--- src/rtl/exu_wb_arbiter.sv ---
// Write-back collector: merges ALU/MUL/DIV/LSU results onto the single register-file write port.
// Collisions are parked in one pending slot per source, and wb_stall holds off decode while any slot is full.
module exu_wb_arbiter #(
  parameter int unsigned XLEN                = 32,
  parameter int unsigned REG_FILE_ADDR_WIDTH = 5
) (
  input  logic                           clk,
  input  logic                           rstn,
  input  logic                           alu_wb_valid,
  input  logic [REG_FILE_ADDR_WIDTH-1:0] alu_wb_rd_addr,
  input  logic [XLEN-1:0]                alu_wb_data,
  input  logic                           mul_wb_valid,
  input  logic [REG_FILE_ADDR_WIDTH-1:0] mul_wb_rd_addr,
  input  logic [XLEN-1:0]                mul_wb_data,
  input  logic                           div_wb_valid,
  input  logic [REG_FILE_ADDR_WIDTH-1:0] div_wb_rd_addr,
  input  logic [XLEN-1:0]                div_wb_data,
  input  logic                           lsu_wb_valid,
  input  logic [REG_FILE_ADDR_WIDTH-1:0] lsu_wb_rd_addr,
  input  logic [XLEN-1:0]                lsu_wb_data,
  output logic [XLEN-1:0]                exu_wb_data,
  output logic [REG_FILE_ADDR_WIDTH-1:0] exu_wb_rd_addr,
  output logic                           exu_wb_rd_wr_en,
  output logic                           wb_stall,
  output logic                           wb_overflow
);

  localparam int unsigned NSRC = 4;
  localparam int unsigned AW   = REG_FILE_ADDR_WIDTH;

  // Source index doubles as priority: 3 = LSU (highest) down to 0 = ALU.
  logic [NSRC-1:0]           in_v;
  logic [NSRC-1:0][AW-1:0]   in_a;
  logic [NSRC-1:0][XLEN-1:0] in_d;
  logic [NSRC-1:0]           live_v;

  assign in_v = {lsu_wb_valid, div_wb_valid, mul_wb_valid, alu_wb_valid};
  assign in_a = {lsu_wb_rd_addr, div_wb_rd_addr, mul_wb_rd_addr, alu_wb_rd_addr};
  assign in_d = {lsu_wb_data, div_wb_data, mul_wb_data, alu_wb_data};

  logic [NSRC-1:0]           pend_v_q, pend_v_d;
  logic [NSRC-1:0][AW-1:0]   pend_a_q, pend_a_d;
  logic [NSRC-1:0][XLEN-1:0] pend_d_q, pend_d_d;
  logic [XLEN-1:0]           wb_data_q, wb_data_d;
  logic [AW-1:0]             wb_addr_q, wb_addr_d;
  logic                      wb_en_q, wb_en_d;
  logic                      stall_q, stall_d;
  logic                      ovf_q, ovf_d;

  logic [NSRC-1:0] cand_v;
  logic            gnt_any;
  logic [1:0]      gnt_idx;
  logic            granted;

  // Grant, output-register and pending-slot next state.
  always_comb begin
    pend_v_d  = pend_v_q;
    pend_a_d  = pend_a_q;
    pend_d_d  = pend_d_q;
    wb_data_d = wb_data_q;
    wb_addr_d = wb_addr_q;
    wb_en_d   = 1'b0;
    ovf_d     = ovf_q;
    gnt_any   = 1'b0;
    gnt_idx   = 2'd0;
    granted   = 1'b0;

    // Writes to x0 are architecturally void, so they never enter arbitration.
    for (int unsigned s = 0; s < NSRC; s++) begin
      live_v[s] = in_v[s] && (in_a[s] != '0);
    end
    cand_v = pend_v_q | live_v;

    for (int unsigned s = 0; s < NSRC; s++) begin
      if (cand_v[s]) begin
        gnt_any = 1'b1;
        gnt_idx = 2'(s);
      end
    end

    if (gnt_any) begin
      wb_en_d   = 1'b1;
      wb_data_d = pend_v_q[gnt_idx] ? pend_d_q[gnt_idx] : in_d[gnt_idx];
      wb_addr_d = pend_v_q[gnt_idx] ? pend_a_q[gnt_idx] : in_a[gnt_idx];
    end

    for (int unsigned s = 0; s < NSRC; s++) begin
      granted = gnt_any && (gnt_idx == 2'(s));
      if (granted) begin
        if (pend_v_q[s]) begin
          pend_v_d[s] = live_v[s];
          if (live_v[s]) begin
            pend_a_d[s] = in_a[s];
            pend_d_d[s] = in_d[s];
          end
        end
      end else if (live_v[s]) begin
        // A full slot keeps the older result; the newer one is lost.
        if (pend_v_q[s]) begin
          ovf_d = 1'b1;
        end else begin
          pend_v_d[s] = 1'b1;
          pend_a_d[s] = in_a[s];
          pend_d_d[s] = in_d[s];
        end
      end
    end

    stall_d = |pend_v_d;
  end

  always_ff @(posedge clk or negedge rstn) begin
    if (!rstn) begin
      pend_v_q  <= '0;
      pend_a_q  <= '0;
      pend_d_q  <= '0;
      wb_data_q <= '0;
      wb_addr_q <= '0;
      wb_en_q   <= 1'b0;
      stall_q   <= 1'b0;
      ovf_q     <= 1'b0;
    end else begin
      pend_v_q  <= pend_v_d;
      pend_a_q  <= pend_a_d;
      pend_d_q  <= pend_d_d;
      wb_data_q <= wb_data_d;
      wb_addr_q <= wb_addr_d;
      wb_en_q   <= wb_en_d;
      stall_q   <= stall_d;
      ovf_q     <= ovf_d;
    end
  end

  assign exu_wb_data     = wb_data_q;
  assign exu_wb_rd_addr  = wb_addr_q;
  assign exu_wb_rd_wr_en = wb_en_q;
  assign wb_stall        = stall_q;
  assign wb_overflow     = ovf_q;

endmodule

--- config.mk ---
export PLATFORM = asap7
export DESIGN_NAME = exu_wb_arbiter
export DESIGN_NICKNAME = d
export VERILOG_FILES = /design/src/rtl/exu_wb_arbiter.sv
export SDC_FILE = /design/constraint.sdc
export NUM_CORES = 1
export LEC_CHECK = 0
export ABC_AREA = 1
export BUFFER_PORTS_ARGS = -buffer_cell BUFx2_ASAP7_75t_R
export CAP_MARGIN = 20
export CORE_ASPECT_RATIO = 0.5
export CORE_MARGIN = 1
export CORE_UTILIZATION = 59
export CORNER = BC
export DETAILED_ROUTE_END_ITERATION = 7
export PLACE_DENSITY_LB_ADDON = 0.25
export SYNTH_ARGS = -nofsm -noshare
export SYNTH_HDL_FRONTEND = slang
export SYNTH_SLANG_ARGS = --single-unit
--- constraint.sdc ---
# times in ps, capacitances in fF
create_clock -name clk -period 320 [get_ports clk]
set_input_delay 16 -clock clk [delete_from_list [all_inputs] [get_ports clk]]
set_output_delay 16 -clock clk [all_outputs]
set_load 1 [all_outputs]
==> metrics, run 1 <==
Max-cap violations=0; status=finished with violations; Worst Skew=7.663 ps; failing checks=slew limit; WL final=5191 um; Max Clk Rate=3.241 GHz; RePlAce Congestion=0.6112; Main synth FF type=DFFASRHQNx1; Iter 0 DRT Violations=335; maximum number of pins on one net before global-route repair=111; cells after synthesis=1,330; final std cells w/o fill=2,235; latest clock arrival within the worst-skew pair=62 ps; most frequent cells in the layout=BUFx2 (648), OAI21x1 (226), DFFASRHQNx1 (192), TIEHIx1 (192), AO21x1 (190); # Post-CTS Setup Buffers=0; Hold WC Path Type=in2async; worst r2r path cells=11; final hold slack=0.008570 ps; CP Capture Type=register; Final min period=308.6 ps; Root Driver=BUFx8; clock sinks=192; Die Height=14.37 um; global-route wire length before repair=7784 um; syn_area_per_cell=0.1358 um2; number of nets in the layout=2,286; total CTS buffers=17; routed vias/inst=7.341; CP Max Fanout=53; worst setup margin=11.42 ps; Synth Register Bits=192; fraction of layout cells with a size suffix above 1=0.3786; via count=16,410; CP Launch Type=register; commonest non-fill, non-tap cell in the layout=BUFx2; DP HPWL=3059 um; mapped cell area=180.7 um2; grt ovf=0; Post-Place Worst Slack=48.02 ps; post-synth top area cell=DFFASRHQNx1; vias in the first global route=15,210; FP Rows=45; DR pass1 iterations=4; Register Area=72.78 um2; flop-to-flop setup slack=11 ps; IO Count=194; yosys warns=1; Worst EP arrival=358 ps; Final setup viols=0; CP required=369 ps; Cell Pwr Density=14,280 nW/um2; H-tree depth=4; synthesis-to-layout area growth=34.57%; area share of the largest cell type after synthesis=0.4028; Residual DRC=0; Overall Power=3.472 mW; Die Area=384.5 um2; Max rail drop VDD=7.809 mV; RR Startpoint=pend_v_q[3]; CTS tree=done; CORE AREA=299.8 um2; port buffer count=193; Post-CTS Resized=0; count of cell types in the netlist=22; RSZ-0062 raised after global routing=no; Async S/R FF share, synth=1.000; wire per inst=2.323 um; fill count=1,176; Diodes inserted=0; ranking of synthesized cells by area=DFFASRHQNx1 (40%), OAI21x1 (15%), AO21x1 (9.2%), NAND2x1 (7.7%), NAND3x1 (7.0%); post-route ant nets=0; worst-margin pin slew=362.1 ps; starting density of the core=0.6026; period utilisation layout=0.9643; relative slew slack=-0.1317; die boundary width=26.75 um; Final Max Tran Viols=36; placed cell count=1,748; area of the multi-input gates=93.65 um2; register area share after synthesis=0.4028; Setup Crit Path Kind=reg2reg; Hold Vio Cnt, Final=0; Longest Clk Path Bufs=2; cell leakage power=129.0 nW; All-Layer GR Usage=0.1596; Setup TNS=0 ps; CTS clk-pin slew, worst paths=11 ps; Worst R2R End=pend_d_q[10]
[repair_timing]
item | 4_1_cts | 5_1_grt
endpoints found under the setup margin | 0 | 0
hold buffers | 359 | 96
hold endpoints to repair | 240 | 69
[cells in the mapped netlist, types with 3 or more instances]
cell	count
OA21x2	38
DFFASRHQNx1	192
AOI21x1	41
BUFx12f	3
NOR2x1	125
OAI21x1	226
NAND2x1	158
INVx1	131
BUFx4f	3
BUFx2	82
BUFx3	8
BUFx6f	5
AND2x2	38
AO21x1	191
NAND3x1	79
[cell families (layout without fill, tap and decap cells)]
| group | after synthesis | in the layout | share of synthesized area |
|---|---|---|---|
| AOI/OAI and AO/OA | 497 | 497 | 0.2874 |
| and+or+nand+nor | 405 | 405 | 0.2294 |
| buffers and inverters | 235 | 859 | 0.08005 |
| DFF | 192 | 192 | 0.4028 |
| other | 1 | 192 | 0.0002421 |
[per-stage QoR]
stage	util	cell area, um2
floorplan	-	189.0
global placement	0.6760	202.7
detailed placement	0.6760	202.7
CTS	0.7876	236.1
global route	0.8109	243.1
finish	0.8109	243.1
[worst max-delay path by stage]
stage	endpoint	from
after floorplan	exu_wb_data[10]	pend_v_q[2]
after global placement	exu_wb_data[6]	pend_v_q[2]
after detailed placement	pend_d_q[58]	lsu_wb_rd_addr[4]
after CTS	exu_wb_data[0]	pend_v_q[2]
after global routing	pend_d_q[10]	pend_v_q[3]
final	pend_d_q[10]	pend_v_q[3]
[worst max-delay path, cell delays in order (launching register included)]
cell and delay (ps):
DFFASRHQNx1 57, INVx1 20, AOI21x1 16, BUFx3 20, NAND3x2 16, INVx2 12, NAND2x1 11, AOI21x1 11
BUFx6f 24, NAND2x1 27, BUFx2 19, OAI21x1 8
[registers in the layout, indices dropped and copies added (netlist names)]
register	cells
pend_a_q	20
exu_wb_rd_wr_en	1
pend_d_q	128
wb_overflow	1
wb_stall	1
exu_wb_rd_addr	5
exu_wb_data	32
pend_v_q	4
[metal layers]
| layer | up-vias | global-route usage | routed length (um) | share of wire |
|---|---|---|---|---|
| M1 | 5757 | - | - | - |
| M6 | 0 | 0 | 0 | 0 |
| M5 | 2 | 0.05238 | 229 | 0.044 |
| M7 | - | 0 | 0 | 0 |
| M3 | 1708 | 0.3357 | 2694 | 0.52 |
| M4 | 260 | 0.03701 | 838 | 0.16 |
| M2 | 8680 | 0.3539 | 1428 | 0.28 |
[area by class of cell]
class | count | area share
Multi-Input combinational cell | 902 | 0.3852
Sequential cell | 192 | 0.2994
Timing Repair Buffer | 693 | 0.2159
Tie cell | 192 | 0.03454
Clock buffer | 25 | 0.02764
Inverter | 134 | 0.02435
Tap cell | 90 | 0.01079
Clock inverter | 7 | 0.002279
[power breakdown]
part / internal (mW) / total [mW] / switching, mW / leakage (nW)
Combinational: 0.596 / 1.18 / 0.582 / 98.7
Clock: 0.604 / 0.988 / 0.385 / 7.02
Sequential: 1.14 / 1.31 / 0.168 / 23.2
Power figures use the tool's default switching activity.
==> run 2: changes to the inputs <==
--- a/config.mk
+++ b/config.mk
@@ -5,13 +5,13 @@
 export SDC_FILE = /design/constraint.sdc
 export NUM_CORES = 1
 export LEC_CHECK = 0
-export ABC_AREA = 1
 export BUFFER_PORTS_ARGS = -buffer_cell BUFx2_ASAP7_75t_R
 export CAP_MARGIN = 20
 export CORE_ASPECT_RATIO = 0.5
 export CORE_MARGIN = 1
-export CORE_UTILIZATION = 59
+export CORE_UTILIZATION = 58
 export CORNER = BC
+export CTS_CLUSTER_DIAMETER = 15
 export DETAILED_ROUTE_END_ITERATION = 7
 export PLACE_DENSITY_LB_ADDON = 0.25
 export SYNTH_ARGS = -nofsm -noshare
==> run 2 against run 1 <==
Effect of this change:
- the run ends with setup timing unresolved
- die area down 15%
- clock-buffer cell count up 2
- register-to-register slack worse by 15 ps
- final cell count down 17%
- sequential cell count unchanged
- critical path depth down 2
- clock skew down 2.9 ps
- final area down 14%
- area after synthesis down 18%
- global-route usage down 1.0 points
- via count down 17%
- critical path type unchanged
==> metrics, run 2 <==
Reg power frac=0.384 (+0.008); CP Capture Type=register; relative slew slack=0.4491 (+0.5808); CP Launch Type=register; final hold slack=3.431 ps (+3.422 ps); Clk pwr share=0.305 (+0.020); Hold WC Path Type=in2async; RR Startpoint=pend_v_q[1]; Max stage delay on crit path=47 ps (-10 ps); syn_area_per_cell=0.1555 um2 (+14%); yosys warns=1 (unchanged); area share of the largest cell type after synthesis=0.4902 (+0.08739); post-route ant nets=0 (unchanged); placed cell count=1,367 (-22%); global-route wire length before repair=6246 um (-20%); Post-CTS Resized=0 (unchanged); switching share of power=0.2905 (-0.03634); worst r2r path cells=9 (-2); Root Driver=BUFx8; CP required=365 ps (-4 ps); die boundary width=24.63 um (-7.9%); worst setup margin=-3.503 ps (-14.92 ps); Final Max Tran Viols=0 (-100%); Pint=2.369 mW (+1.4%); Main synth FF type=DFFASRHQNx1; cell leakage power=109.1 nW (-15%); worst-margin pin slew=176.3 ps (-185.9 ps); wire per inst=2.392 um (+3.0%); clock sinks=192 (unchanged); final std cells w/o fill=1,849 (-17%); Setup Crit Path Kind=reg2reg; Post-Route Utilization=0.8400 (+0.02911); Residual DRC=0 (unchanged); Iter 0 DRT Violations=355 (+6.0%); synthesis-to-layout area growth=41.37%; mapped cell area=148.5 um2 (-18%); Post-Place Worst Slack=59.19 ps (+11.17 ps); ranking of synthesized cells by area=DFFASRHQNx1 (49%), OA22x2 (11%), NOR2x1 (8.1%), AO21x1 (6.1%), OA21x2 (3.6%); Final min period=323.5 ps (+14.92 ps); Die Height=13.31 um (-7.4%); Most flops, register=pend_d_q; Hold-fix buffers, CTS=282 (-21%); failing checks=setup timing; Max-cap violations=0 (unchanged); RSZ-0062 raised after global routing=no; starting density of the core=0.5942 (-0.008399); combinational share of power=0.310 (-0.029); grt ovf=0 (unchanged); Worst R2R End=pend_d_q[15]; most frequent cells in the layout=BUFx2 (644), DFFASRHQNx1 (192), TIEHIx1 (192), NOR2x1 (138), OA22x2 (111); Final setup viols=4 (+4); # Post-CTS Setup Buffers=0 (unchanged); port buffer count=193 (unchanged); Critical Path Start=pend_v_q[1]; status=finished with violations; CP max-delay cell=DFFASRHQNx1; via count=13,660 (-17%); fraction of layout cells with a size suffix above 1=0.4980 (+0.1195); count of cell types in the netlist=29 (+32%); Cell Pwr Density=15,910 nW/um2 (+11%); Setup TNS=-8.740 ps (-8.740 ps); Worst Skew=4.799 ps (-2.864 ps); vias in the first global route=12,120 (-20%); most instantiated cells after synthesis=DFFASRHQNx1 (192), NOR2x1 (138), OA22x2 (111); Diodes inserted=0 (unchanged); CP Max Fanout=58 (+9.4%); H-tree depth=4 (unchanged); RePlAce Congestion=0.5750 (-5.9%); number of nets in the layout=1,908 (-17%); cell with the most instances after synthesis=DFFASRHQNx1; crit path cell chain=INVx1 > AO21x1 > BUFx3 > OA31x2 > OAI21x1 > BUFx6f > NAND2x1 > OA21x2 > BUFx2; IO Count=194 (unchanged); period utilisation layout=1.011 (+0.04664); DP HPWL=2453 um (-20%); latest clock arrival within the worst-skew pair=61 ps (about the same); Worst EP arrival=369 ps (+11 ps); Synth Register Bits=192 (unchanged); sw power=0.9700 mW (-15%); Max rail drop VDD=8.750 mV (+12%); All-Layer GR Usage=0.1496 (-0.009997); maximum number of pins on one net before global-route repair=65 (-41%); CTS clk-pin slew, worst paths=14 ps (+3 ps); Die Area=327.8 um2 (-15%); CORE AREA=249.9 um2 (-17%); cells after synthesis=955 (-28%); FP Rows=41 (-8.9%); WL final=4422 um (-15%); register area share after synthesis=0.4902 (+0.08739); post-synth top area cell=DFFASRHQNx1; total CTS buffers=17 (unchanged); CTS tree=done; Async S/R FF share, synth=1.000 (unchanged); DR pass1 iterations=4 (unchanged); flop-to-flop setup slack=-4 ps (-15 ps); Hold Vio Cnt, Final=0 (unchanged); commonest non-fill, non-tap cell in the layout=BUFx2; Max Clk Rate=3.091 GHz (-4.6%); Longest Clk Path Bufs=2 (unchanged); max reg flops=128 (unchanged); routed vias/inst=7.388 (+0.65%)
[run 2: changes by cell type after synthesis, moves of 79 or more]
| cell | previous run | this run |
|---|---|---|
| OA22x2 | 0 | 111 |
| OAI21x1 | 226 | 1 |
| NAND2x1 | 158 | 50 |
| AO21x1 | 191 | 104 |
| INVx1 | 131 | 46 |
| NAND3x1 | 79 | 0 |
[run 2: kinds of logic (layout without fill, tap and decap cells)]
logic type	Yosys count	count (layout)	synth area share
compound gates	353	353	0.2815
xor+xnor	1	1	0.001080
fa+ha+maj	3	3	0.002651
buf+inv	125	746	0.05833
flops	192	192	0.4902
other cells	1	192	0.0002946
simple gates	280	280	0.1659
[run 2: cell type report]
class / count / area, um2
clock buffer: 27 / 7.144
clock inverter: 5 / 0.4374
fill: 953 / 39.98
inverter: 46 / 2.012
multi-input combinational: 637 / 67.05
sequential: 192 / 72.78
tap: 82 / 2.391
tie: 192 / 8.398
timing repair buffer: 668 / 49.67
[run 2: metrics by stage]
| stage | power, mW | cell area [um2] |
|---|---|---|
| 3_3_place_gp | 2.015 | 169.5 |
| 4_1_cts | 3.188 | 197.6 |
| 3_5_place_dp | 2.029 | 169.5 |
| 2_1_floorplan | 1.856 | 156.8 |
| 5_1_grt | 3.406 | 209.9 |
| 6_report | 3.339 | 209.9 |
[run 2: routing by layer]
metal,global-route usage,routed length (um),up-vias
M1,-,-,4799
M2,0.3228,1253,7211
M3,0.3231,2294,1448
M4,0.03773,663,203
M5,0.04987,210,0
M6,0,0,0
M7,0,0,-
[run 2: critical path, delay by kind of cell, from the launching register on]
| kind | cells | cell delay, ps |
|---|---|---|
| buffers and inverters | 4 | 97 |
| AOI/OAI and AO/OA | 4 | 79 |
| DFF | 1 | 47 |
| and+or+nand+nor | 1 | 29 |
[run 2: how the worst max path moves through the flow]
stage,to,slack [ps],depth (start not counted)
global placement,pend_d_q[8],64,8
floorplan,exu_wb_data[10],107,8
finish,pend_d_q[15],-4,9
global route,pend_d_q[13],5,9
detailed placement,exu_wb_data[13],59,8
CTS,pend_d_q[9],47,9
[run 2: power groups by stage]
stage	sequential (mW)	combinational, mW	clock [mW]
2_1_floorplan	1.27	0.587	0
3_3_place_gp	1.29	0.728	0
3_5_place_dp	1.29	0.739	0
4_1_cts	1.28	0.896	1.02
5_1_grt	1.29	1.07	1.05
6_report	1.28	1.04	1.02
